File: config.mk
export PLATFORM = ihp-sg13g2
export DESIGN_NAME = wam_scr_bcd_flat
export DESIGN_NICKNAME = d
export VERILOG_FILES = /design/src/rtl/wam_scr_bcd_if.sv /design/src/rtl/wam_scr_bcd.sv /design/src/flat_wrapper.sv
export SDC_FILE = /design/constraint.sdc
export NUM_CORES = 1
export LEC_CHECK = 0
export CAP_MARGIN = 40
export CORE_MARGIN = 22
export CORE_UTILIZATION = 39
export CTS_CLUSTER_SIZE = 6
export DETAILED_ROUTE_END_ITERATION = 6
export DONT_BUFFER_PORTS = 1
export SLEW_MARGIN = 15
export SYNTH_ARGS = -nofsm -noshare
export SYNTH_HDL_FRONTEND = slang
export SYNTH_SLANG_ARGS = --single-unit
File: constraint.sdc
create_clock -name clk -period 7.75 [get_ports clk]
set_input_delay 1.55 -clock clk [delete_from_list [all_inputs] [get_ports clk]]
set_output_delay 1.55 -clock clk [all_outputs]
set_load 0.05 [all_outputs]
File: src/rtl/wam_scr_bcd_if.sv
// Game-side bundle of the score counter: hole/miss inputs in, BCD score, high score and flags out.
interface wam_scr_bcd_if #(
    parameter int NHOLE = 8,
    parameter int NDIG  = 3
) ();
    logic                  new_game;
    logic                  en;
    logic [NHOLE-1:0]      hit;
    logic                  miss;
    logic [4*NDIG-1:0]     num;
    logic [4*NDIG-1:0]     hi_num;
    logic                  lvl_up;
    logic                  sat;

    modport master (
        output new_game, en, hit, miss,
        input  num, hi_num, lvl_up, sat
    );

    modport slave (
        input  new_game, en, hit, miss,
        output num, hi_num, lvl_up, sat
    );
endinterface

File: src/rtl/wam_scr_bcd.sv
// Whack-a-mole BCD score counter: edge-detected multi-hit add, miss penalty,
// two-sided saturation, level-up pulse and high-score tracking.
module wam_scr_bcd #(
    parameter int NHOLE = 8,
    parameter int NDIG  = 3,
    parameter int PEN   = 1
) (
    input  logic         clk,
    input  logic         clr,
    wam_scr_bcd_if.slave bus
);
    localparam int                W     = 4 * NDIG;
    localparam logic [W-1:0]      MAX   = {NDIG{4'h9}};
    localparam logic [3:0]        PEN_L = 4'(PEN);

    logic [NHOLE-1:0] r_hit_q;
    logic             r_miss_q;
    logic [W-1:0]     r_num;
    logic [W-1:0]     r_hi;
    logic             r_lvl;
    logic             r_sat;

    logic [NHOLE-1:0] w_rise;
    logic             w_mrise;
    logic [3:0]       w_add;
    logic [3:0]       w_sub;
    logic             w_up;
    logic [3:0]       w_mag;
    logic [W-1:0]     w_sum;
    logic             w_ovf;
    logic             w_unf;
    logic [W-1:0]     w_next;
    logic             w_lvl;
    logic             w_hi_upd;

    assign w_rise  = bus.hit & ~r_hit_q;
    assign w_mrise = bus.miss & ~r_miss_q;

    // NOTE: every variable written in an always_comb gets a value before any
    // branch or loop touches it, so no path can leave it holding state (no latch).
    always_comb begin
        w_add = 4'd0;
        for (int i = 0; i < NHOLE; i++) begin
            w_add = w_add + {3'b000, w_rise[i]};
        end
    end

    // Add and penalty net out first, so the digit chain only ever sees one
    // signed delta of magnitude 0..9.
    assign w_sub = w_mrise ? PEN_L : 4'd0;
    assign w_up  = (w_add >= w_sub);
    assign w_mag = w_up ? (w_add - w_sub) : (w_sub - w_add);

    always_comb begin
        logic [4:0] w_c;
        logic [4:0] w_s;
        logic [3:0] w_dig;
        w_sum = '0;
        w_c   = {1'b0, w_mag};
        w_s   = 5'd0;
        w_dig = 4'd0;
        for (int d = 0; d < NDIG; d++) begin
            w_dig = r_num[4*d +: 4];
            if (w_up) begin
                w_s = {1'b0, w_dig} + w_c;
                if (w_s > 5'd9) begin
                    w_s = w_s - 5'd10;
                    w_c = 5'd1;
                end else begin
                    w_c = 5'd0;
                end
            end else begin
                if ({1'b0, w_dig} >= w_c) begin
                    w_s = {1'b0, w_dig} - w_c;
                    w_c = 5'd0;
                end else begin
                    w_s = {1'b0, w_dig} + 5'd10 - w_c;
                    w_c = 5'd1;
                end
            end
            w_sum[4*d +: 4] = w_s[3:0];
        end
        w_ovf = w_up & w_c[0];
        w_unf = ~w_up & w_c[0];
    end

    assign w_next   = w_ovf ? MAX : (w_unf ? '0 : w_sum);
    // Packed BCD orders the same as its value, so plain unsigned compares work.
    assign w_lvl    = (w_next[W-1:4] > r_num[W-1:4]);
    assign w_hi_upd = (w_next > r_hi);

    // NOTE: state registers use non-blocking assignments so every register
    // samples the pre-edge values, independent of statement order.
    always_ff @(posedge clk) begin
        r_hit_q  <= bus.hit;
        r_miss_q <= bus.miss;
        if (clr) begin
            r_hit_q  <= '0;
            r_miss_q <= 1'b0;
            r_num    <= '0;
            r_hi     <= '0;
            r_lvl    <= 1'b0;
            r_sat    <= 1'b0;
        end else if (bus.new_game) begin
            r_hit_q  <= '0;
            r_miss_q <= 1'b0;
            r_num    <= '0;
            r_lvl    <= 1'b0;
            r_sat    <= 1'b0;
        end else begin
            r_lvl <= 1'b0;
            if (bus.en) begin
                r_num <= w_next;
                r_lvl <= w_lvl;
                if (w_ovf) begin
                    r_sat <= 1'b1;
                end
                if (w_hi_upd) begin
                    r_hi <= w_next;
                end
            end
        end
    end

    assign bus.num    = r_num;
    assign bus.hi_num = r_hi;
    assign bus.lvl_up = r_lvl;
    assign bus.sat    = r_sat;
endmodule

File: src/flat_wrapper.sv
// flat-port wrapper written by rule: the top's interface ports become plain ports
module wam_scr_bcd_flat 
#(
    parameter int NHOLE = 8,
    parameter int NDIG  = 3,
    parameter int PEN   = 1
)
  (clk, clr, bus_new_game, bus_en, bus_hit, bus_miss, bus_num, bus_hi_num, bus_lvl_up, bus_sat);
  wam_scr_bcd_if #(.NHOLE(NHOLE), .NDIG(NDIG)) bus_i ();
  input  logic clk;
  input  logic clr;
  input wire logic [$bits(bus_i.new_game)-1:0] bus_new_game;
  input wire logic [$bits(bus_i.en)-1:0] bus_en;
  input wire logic [$bits(bus_i.hit)-1:0] bus_hit;
  input wire logic [$bits(bus_i.miss)-1:0] bus_miss;
  output wire logic [$bits(bus_i.num)-1:0] bus_num;
  output wire logic [$bits(bus_i.hi_num)-1:0] bus_hi_num;
  output wire logic [$bits(bus_i.lvl_up)-1:0] bus_lvl_up;
  output wire logic [$bits(bus_i.sat)-1:0] bus_sat;
  assign bus_i.new_game = bus_new_game;
  assign bus_i.en = bus_en;
  assign bus_i.hit = bus_hit;
  assign bus_i.miss = bus_miss;
  assign bus_num = bus_i.num;
  assign bus_hi_num = bus_i.hi_num;
  assign bus_lvl_up = bus_i.lvl_up;
  assign bus_sat = bus_i.sat;
  wam_scr_bcd #(.NHOLE(NHOLE), .NDIG(NDIG), .PEN(PEN)) u_core (.clk(clk), .clr(clr), .bus(bus_i));
endmodule
### After elaboration in Yosys (flattened, before gate mapping)

Index checks and enable logic that the tools add are counted.

* register bits after elaboration: 35

* reductions and logical operators: 4
* mux-type cells: 22
* magnitude comparators: 9
* bitwise logic cells: 9
* add/sub/neg operators: 24

Operators by type and width (number)
* $mux 4: 10
* $sub 4x4->4: 8
* $add 4x1->4: 6
* $mux 12: 2
* $gt 5x4->1 const B: 3
* $add 4x4->4 const B: 3
* $gt 12x12->1: 1
* $sub 4x4->4 const B: 3
* $add 4x1->5: 2
* $mux 1: 10
* $and 8x8->8: 1
* $ge 4x1->1: 2
* $ge 4x4->1: 2
* $gt 8x8->1: 1
* $not 8->8: 1
* $add 4x4->5: 1
* $not 1->1: 4
* $and 1x1->1: 3
* $reduce_and 3->1: 1
* $reduce_or 3->1: 1
* $add 1x1->2: 1
* $reduce_and 2->1: 1
* $reduce_or 2->1: 1

### Depth between registers and ports, before layout

* word-level depth: 28
* depth in mapped cells: 26
* mapped depth without buffers: 19

### Worst setup path before layout

OpenSTA, ideal clock, no wires.

* kind: in2reg
* start point: input bus_hit[6]
* end point: register u_core.r_hi[7] (netlist: u_core.bus.hi_num[7])
* path slack: 2.848 ns
* stages: 25
* required time: 7.628 ns
* arrival: 4.780 ns
* cell sequence: nor2b_2 > buf_4 > xnor2_1 > xnor2_1 > buf_2 > mux2_1 > o21ai_1 > a221oi_1 > nor4_2 > buf_2 > mux2_1 > a221oi_1 > buf_2 > a221oi_1 > nand2b_1 > a221oi_1 > buf_1 > xnor2_1 > nor4_2 > nand4_1 > o21ai_1 > or4_1 > and3_1 > buf_8 > mux2_1

* cells in the longest elaborated chain, start to end: 22

RTL lines
* start: declaration: RTL line flat_wrapper.sv:14 `input wire logic [$bits(bus_i.hit)-1:0] bus_hit;`
* $and 8x8->8 (*): RTL line wam_scr_bcd.sv:36 `assign w_rise = bus.hit & ~r_hit_q;`
* $add 4x1->4 (*) (2 in a row): RTL line wam_scr_bcd.sv:44 `w_add = w_add + {3'b000, w_rise[i]};`
* $sub 4x4->4 / $ge 4x4->1 (equally long branches): RTL line wam_scr_bcd.sv:52, wam_scr_bcd.sv:51
* $mux 4: RTL line wam_scr_bcd.sv:52 `assign w_mag = w_up ? (w_add - w_sub) : (w_sub - w_add);`
* $add 4x4->5: RTL line wam_scr_bcd.sv:65 `w_s = {1'b0, w_dig} + w_c;`
* $gt 5x4->1: RTL line wam_scr_bcd.sv:66 `if (w_s > 5'd9) begin`
* $mux 1: RTL line wam_scr_bcd.sv:66
* $mux 1: RTL line wam_scr_bcd.sv:64 `if (w_up) begin`
* (+5 left out)
* $gt 5x4->1: RTL line wam_scr_bcd.sv:66
* $mux 1: RTL line wam_scr_bcd.sv:66
* $mux 1: RTL line wam_scr_bcd.sv:64
* $and 1x1->1: RTL line wam_scr_bcd.sv:84 `w_unf = ~w_up & w_c[0];`
* $mux 12: RTL line wam_scr_bcd.sv:87 `assign w_next = w_ovf ? MAX : (w_unf ? '0 : w_sum);`
* $mux 12 (*): RTL line wam_scr_bcd.sv:87
* $gt 12x12->1: RTL line wam_scr_bcd.sv:90 `assign w_hi_upd = (w_next > r_hi);`
* $reduce_and 3->1 (no source line)
* end signal: assignment: RTL line wam_scr_bcd.sv:119 `r_hi <= w_next;`
* end: declaration: RTL line wam_scr_bcd.sv:19 `logic [W-1:0] r_hi;`

Every way passes the cells marked *; elsewhere a longest branch is shown, timed or not.
A chain may end at the register's enable or synchronous reset.

### Worst setup path in the final report

* start point: input bus_hit[7]
* end point: register u_core.r_hi[5] (netlist: u_core.bus.hi_num[5])

* cells in the longest elaborated chain, start to end: 21

RTL lines (RTL line)
* $and 8x8->8 (*): wam_scr_bcd.sv:36
* $add 4x1->4 (*): wam_scr_bcd.sv:44
* $sub 4x4->4 / $ge 4x4->1 (equally long branches): wam_scr_bcd.sv:52, wam_scr_bcd.sv:51
* $mux 4: wam_scr_bcd.sv:52
* $add 4x4->5: wam_scr_bcd.sv:65
* $gt 5x4->1: wam_scr_bcd.sv:66
* $mux 1: wam_scr_bcd.sv:66
* $mux 1: wam_scr_bcd.sv:64
* (+5 left out)
* $gt 5x4->1: wam_scr_bcd.sv:66
* $mux 1: wam_scr_bcd.sv:66
* $mux 1: wam_scr_bcd.sv:64
* $and 1x1->1: wam_scr_bcd.sv:84
* $mux 12: wam_scr_bcd.sv:87
* $mux 12 (*): wam_scr_bcd.sv:87
* $gt 12x12->1: wam_scr_bcd.sv:90
* $reduce_and 3->1 (no source line)

Marks and branches as above.

==> impl_metrics.env <==
export IMPL_drv_fanout=0
export IMPL_dieHeight_um=185
export IMPL_firstDrtPassIters=5
export IMPL_hold_violations=0
export IMPL_status="finished, final reports clean"
export IMPL_clk_pin_slew_ns=0.03
export IMPL_place_gp_congestion=0.502
export IMPL_finalNonFillerCells=662
export IMPL_cts_root_buffer="buf_8"
export IMPL_setup_viol=0
export IMPL_synth_comb_area_leader="simple AND/OR/NAND/NOR gates"
export IMPL_drv_slew=0
export IMPL_synthFlopType="dfrbpq_1"
export IMPL_reg2reg_to="u_core.bus.hi_num[5]"
export IMPL_fmax_mhz=160
export IMPL_cts_sinks=35
export IMPL_r2r_slack_ns=2.75
export IMPL_syn_area_per_cell_um2=12.2
export IMPL_synthSimpleGateAreaFrac_pct=38.7
export IMPL_ff2ff_path_depth=23
export IMPL_synthMuxAreaShare_pct=5.58
export IMPL_port_buffers=0
export IMPL_required_ns=7.81
export IMPL_yosysTopAreaCell="dfrbpq_1"
export IMPL_gr_usage_all_layers_pct=6.99
export IMPL_start_util_pct=39.5
export IMPL_register_area_um2=1710
export IMPL_wl_per_cell_um=26.4
export IMPL_cts_buffer_depth=2
export IMPL_period_minus_slack_ns=6.24
export IMPL_grt_pass1_vias=4430
export IMPL_synth_compound_area_share_pct=19.8
export IMPL_grt_overflow_total=0
export IMPL_hpwl_mm=13.9
export IMPL_multi_input_area_um2=5420
export IMPL_worstSetupEndpoint="u_core.bus.hi_num[5]"
export IMPL_ys_warn_count=1
export IMPL_fillers=1298
export IMPL_grt_pass1_wl_mm=28.3
export IMPL_synth_xor_area_share_pct=5.40
export IMPL_cts_tree="done"
export IMPL_hp_class="flop to flop"
export IMPL_cellPowerDensity_nw_per_um2=86.9
export IMPL_critPathKind="input port to flop"
export IMPL_regToRegStartpoint="u_core.r_hit_q[7]"
export IMPL_holdWs_ns=0.387
export IMPL_postCtsSetupRepairBufs=0
export IMPL_fin_crit_sh_pct=80.5
export IMPL_path_max_fanout=8
export IMPL_drc_errors=0
export IMPL_drtIter0Drc=436
export IMPL_wirelength_mm=17.5
export IMPL_worstMarginPinSlew_ns=0.610
export IMPL_synth_area_leaders="dfrbpq_1 22%, nor2_1 7.5%, mux2_1 5.6%, xnor2_1 5.4%, o21ai_1 5.4%"
export IMPL_tap_cell_count=0
export IMPL_numCtsBuffers=9
export IMPL_core_um2=19700
export IMPL_skew_ns=0.00808
export IMPL_rows=37
export IMPL_antenna_cells=0
export IMPL_crit_start="bus_hit[7]"
export IMPL_synth_top_area_share_pct=22.0
export IMPL_ios=39
export IMPL_ctsHoldBuffers=0
export IMPL_layout_drive_gt1_share_pct=4.23
export IMPL_cts_resized=0
export IMPL_ys_seq_area_share_pct=22.0
export IMPL_cp_start_kind="input port"
export IMPL_ant_nets=0
export IMPL_clk_latency_ns=0.18
export IMPL_cp_end_kind="flop"
export IMPL_max_cap_viol_count=0
export IMPL_dr_total_vias=4630
export IMPL_rsz0062_at_grt="false"
export IMPL_slew_headroom_pct=75.7
export IMPL_crit_arrival_ns=6.29
export IMPL_synth_cells=638
export IMPL_fin_nets=672
export IMPL_p_total_mw=0.696
export IMPL_die_area_um2=34400
export IMPL_syn_area_um2=7800
export IMPL_antenna_found_initial=0
export IMPL_fp_dieW_um=185
export IMPL_ir_worst_vdd_uv=723
export IMPL_placed_cells=648
export IMPL_leakage_nw=753
export IMPL_syn2layout_area_growth_pct=2.65
export IMPL_grt_max_degree=25
export IMPL_h_tree_depth=3
export IMPL_viasPerCell=6.99
export IMPL_ys_types=36
export IMPL_ys_seq_elements=35
export IMPL_fin_tns_setup_ns=0
## layout make-up
cell class / count / share of cell area (%)
multi-input combinational: 520 / 67.7
sequential: 35 / 21.4
tie: 35 / 3.17
timing repair buffer: 33 / 2.99
clock buffer: 9 / 2.65
inverter: 25 / 1.70
clock inverter: 5 / 0.340
## worst max-delay path, stage by stage
cell and delay, ns:
nor2b_2 0.17, xnor2_1 0.16, xnor2_1 0.27, buf_1 0.23, xnor2_1 0.18, o21ai_1 0.24
a21oi_1 0.15, nor4_2 0.33, buf_1 0.22, buf_1 0.20, nor4_2 0.11, nor4_1 0.32
a221oi_1 0.16, nand2b_1 0.12, a221oi_1 0.53, xnor2_1 0.17, nor4_2 0.18, nand4_1 0.15
o21ai_1 0.12, or4_1 0.12, and3_1 0.19, buf_1 0.21, mux2_1 0.20
## state kept, by name, summed over array words and instances (netlist names)
name / cells
u_core.r_miss_q: 1
u_core.r_hit_q: 8
u_core.bus.hi_num: 12
u_core.bus.lvl_up: 1
u_core.bus.sat: 1
u_core.bus.num: 12
## cell usage after synthesis, types with 4 or more instances
master,number
nor2b_1,19
mux2_1,24
or4_1,9
dfrbpq_1,35
nor2b_2,5
a22oi_1,12
buf_2,16
or2_1,12
nor4_2,4
inv_1,25
nor3_1,27
nand3b_1,4
xnor2_1,29
a21oi_2,5
and2_1,25
and4_1,6
or3_1,6
a221oi_1,28
nand4_1,19
nand2_1,40
nand2b_1,20
o21ai_1,46
a21oi_1,33
buf_4,6
buf_1,33
nand3_1,25
a21o_1,16
nor2_1,81
nor4_1,18
## report_power, final
group / switching, mW / internal, mW
Combinational: 0.169 / 0.112
Sequential: 0.0155 / 0.257
Clock: 0.0536 / 0.0870
## through the flow
step                      util [%]  area (um^2)  worst slack [ns]
after global routing          40.6         8010              1.17
after detailed placement      39.3         7770              1.43
after CTS                     40.6         8010              1.59
after floorplan                  -         8050              2.85
after global placement        39.3         7770              1.57
final                         40.6         8010              1.51
## logic make-up after synthesis
family | after synthesis
and+or+nand+nor | 326
xor gates and xnor gates | 29
other | 1
AOI/OAI and AO/OA | 141
DFF | 35
buffers and inverters | 82
muxes | 24
## metal layers
| metal | vias up | GRT usage (%) | routed length (um) |
|---|---|---|---|
| Metal1 | 2303 | - | - |
| Metal4 | 0 | 0 | 782 |
| Metal3 | 159 | 10.8 | 7960 |
| Metal2 | 2168 | 18.0 | 8730 |
| Metal5 | - | 0 | 0 |
## cell usage in the layout, fill, tap and decap left out, types with 20 or more instances in the layout
cell and n:
a21oi_1 33, a221oi_1 28, and2_1 25, buf_1 33, dfrbpq_1 35, inv_1 30
mux2_1 24, nand2_1 40, nand2b_1 20, nand3_1 25, nor2_1 81, nor3_1 27
o21ai_1 46, tiehi 35, xnor2_1 29
## how the worst min path moves through the flow
stage | from | end | slack (ns) | depth (start not counted)
finish | u_core.bus.num[3] | u_core.bus.num[3] | 0.39 | 2
detailed placement | u_core.bus.num[3] | u_core.bus.num[3] | 0.38 | 2
global placement | u_core.bus.num[10] | u_core.bus.num[10] | 0.37 | 2
floorplan | u_core.bus.sat | u_core.bus.sat | 0.41 | 2
global route | u_core.bus.num[3] | u_core.bus.num[3] | 0.41 | 2
CTS | u_core.bus.num[3] | u_core.bus.num[3] | 0.39 | 2
Power figures use the tool's default switching activity.
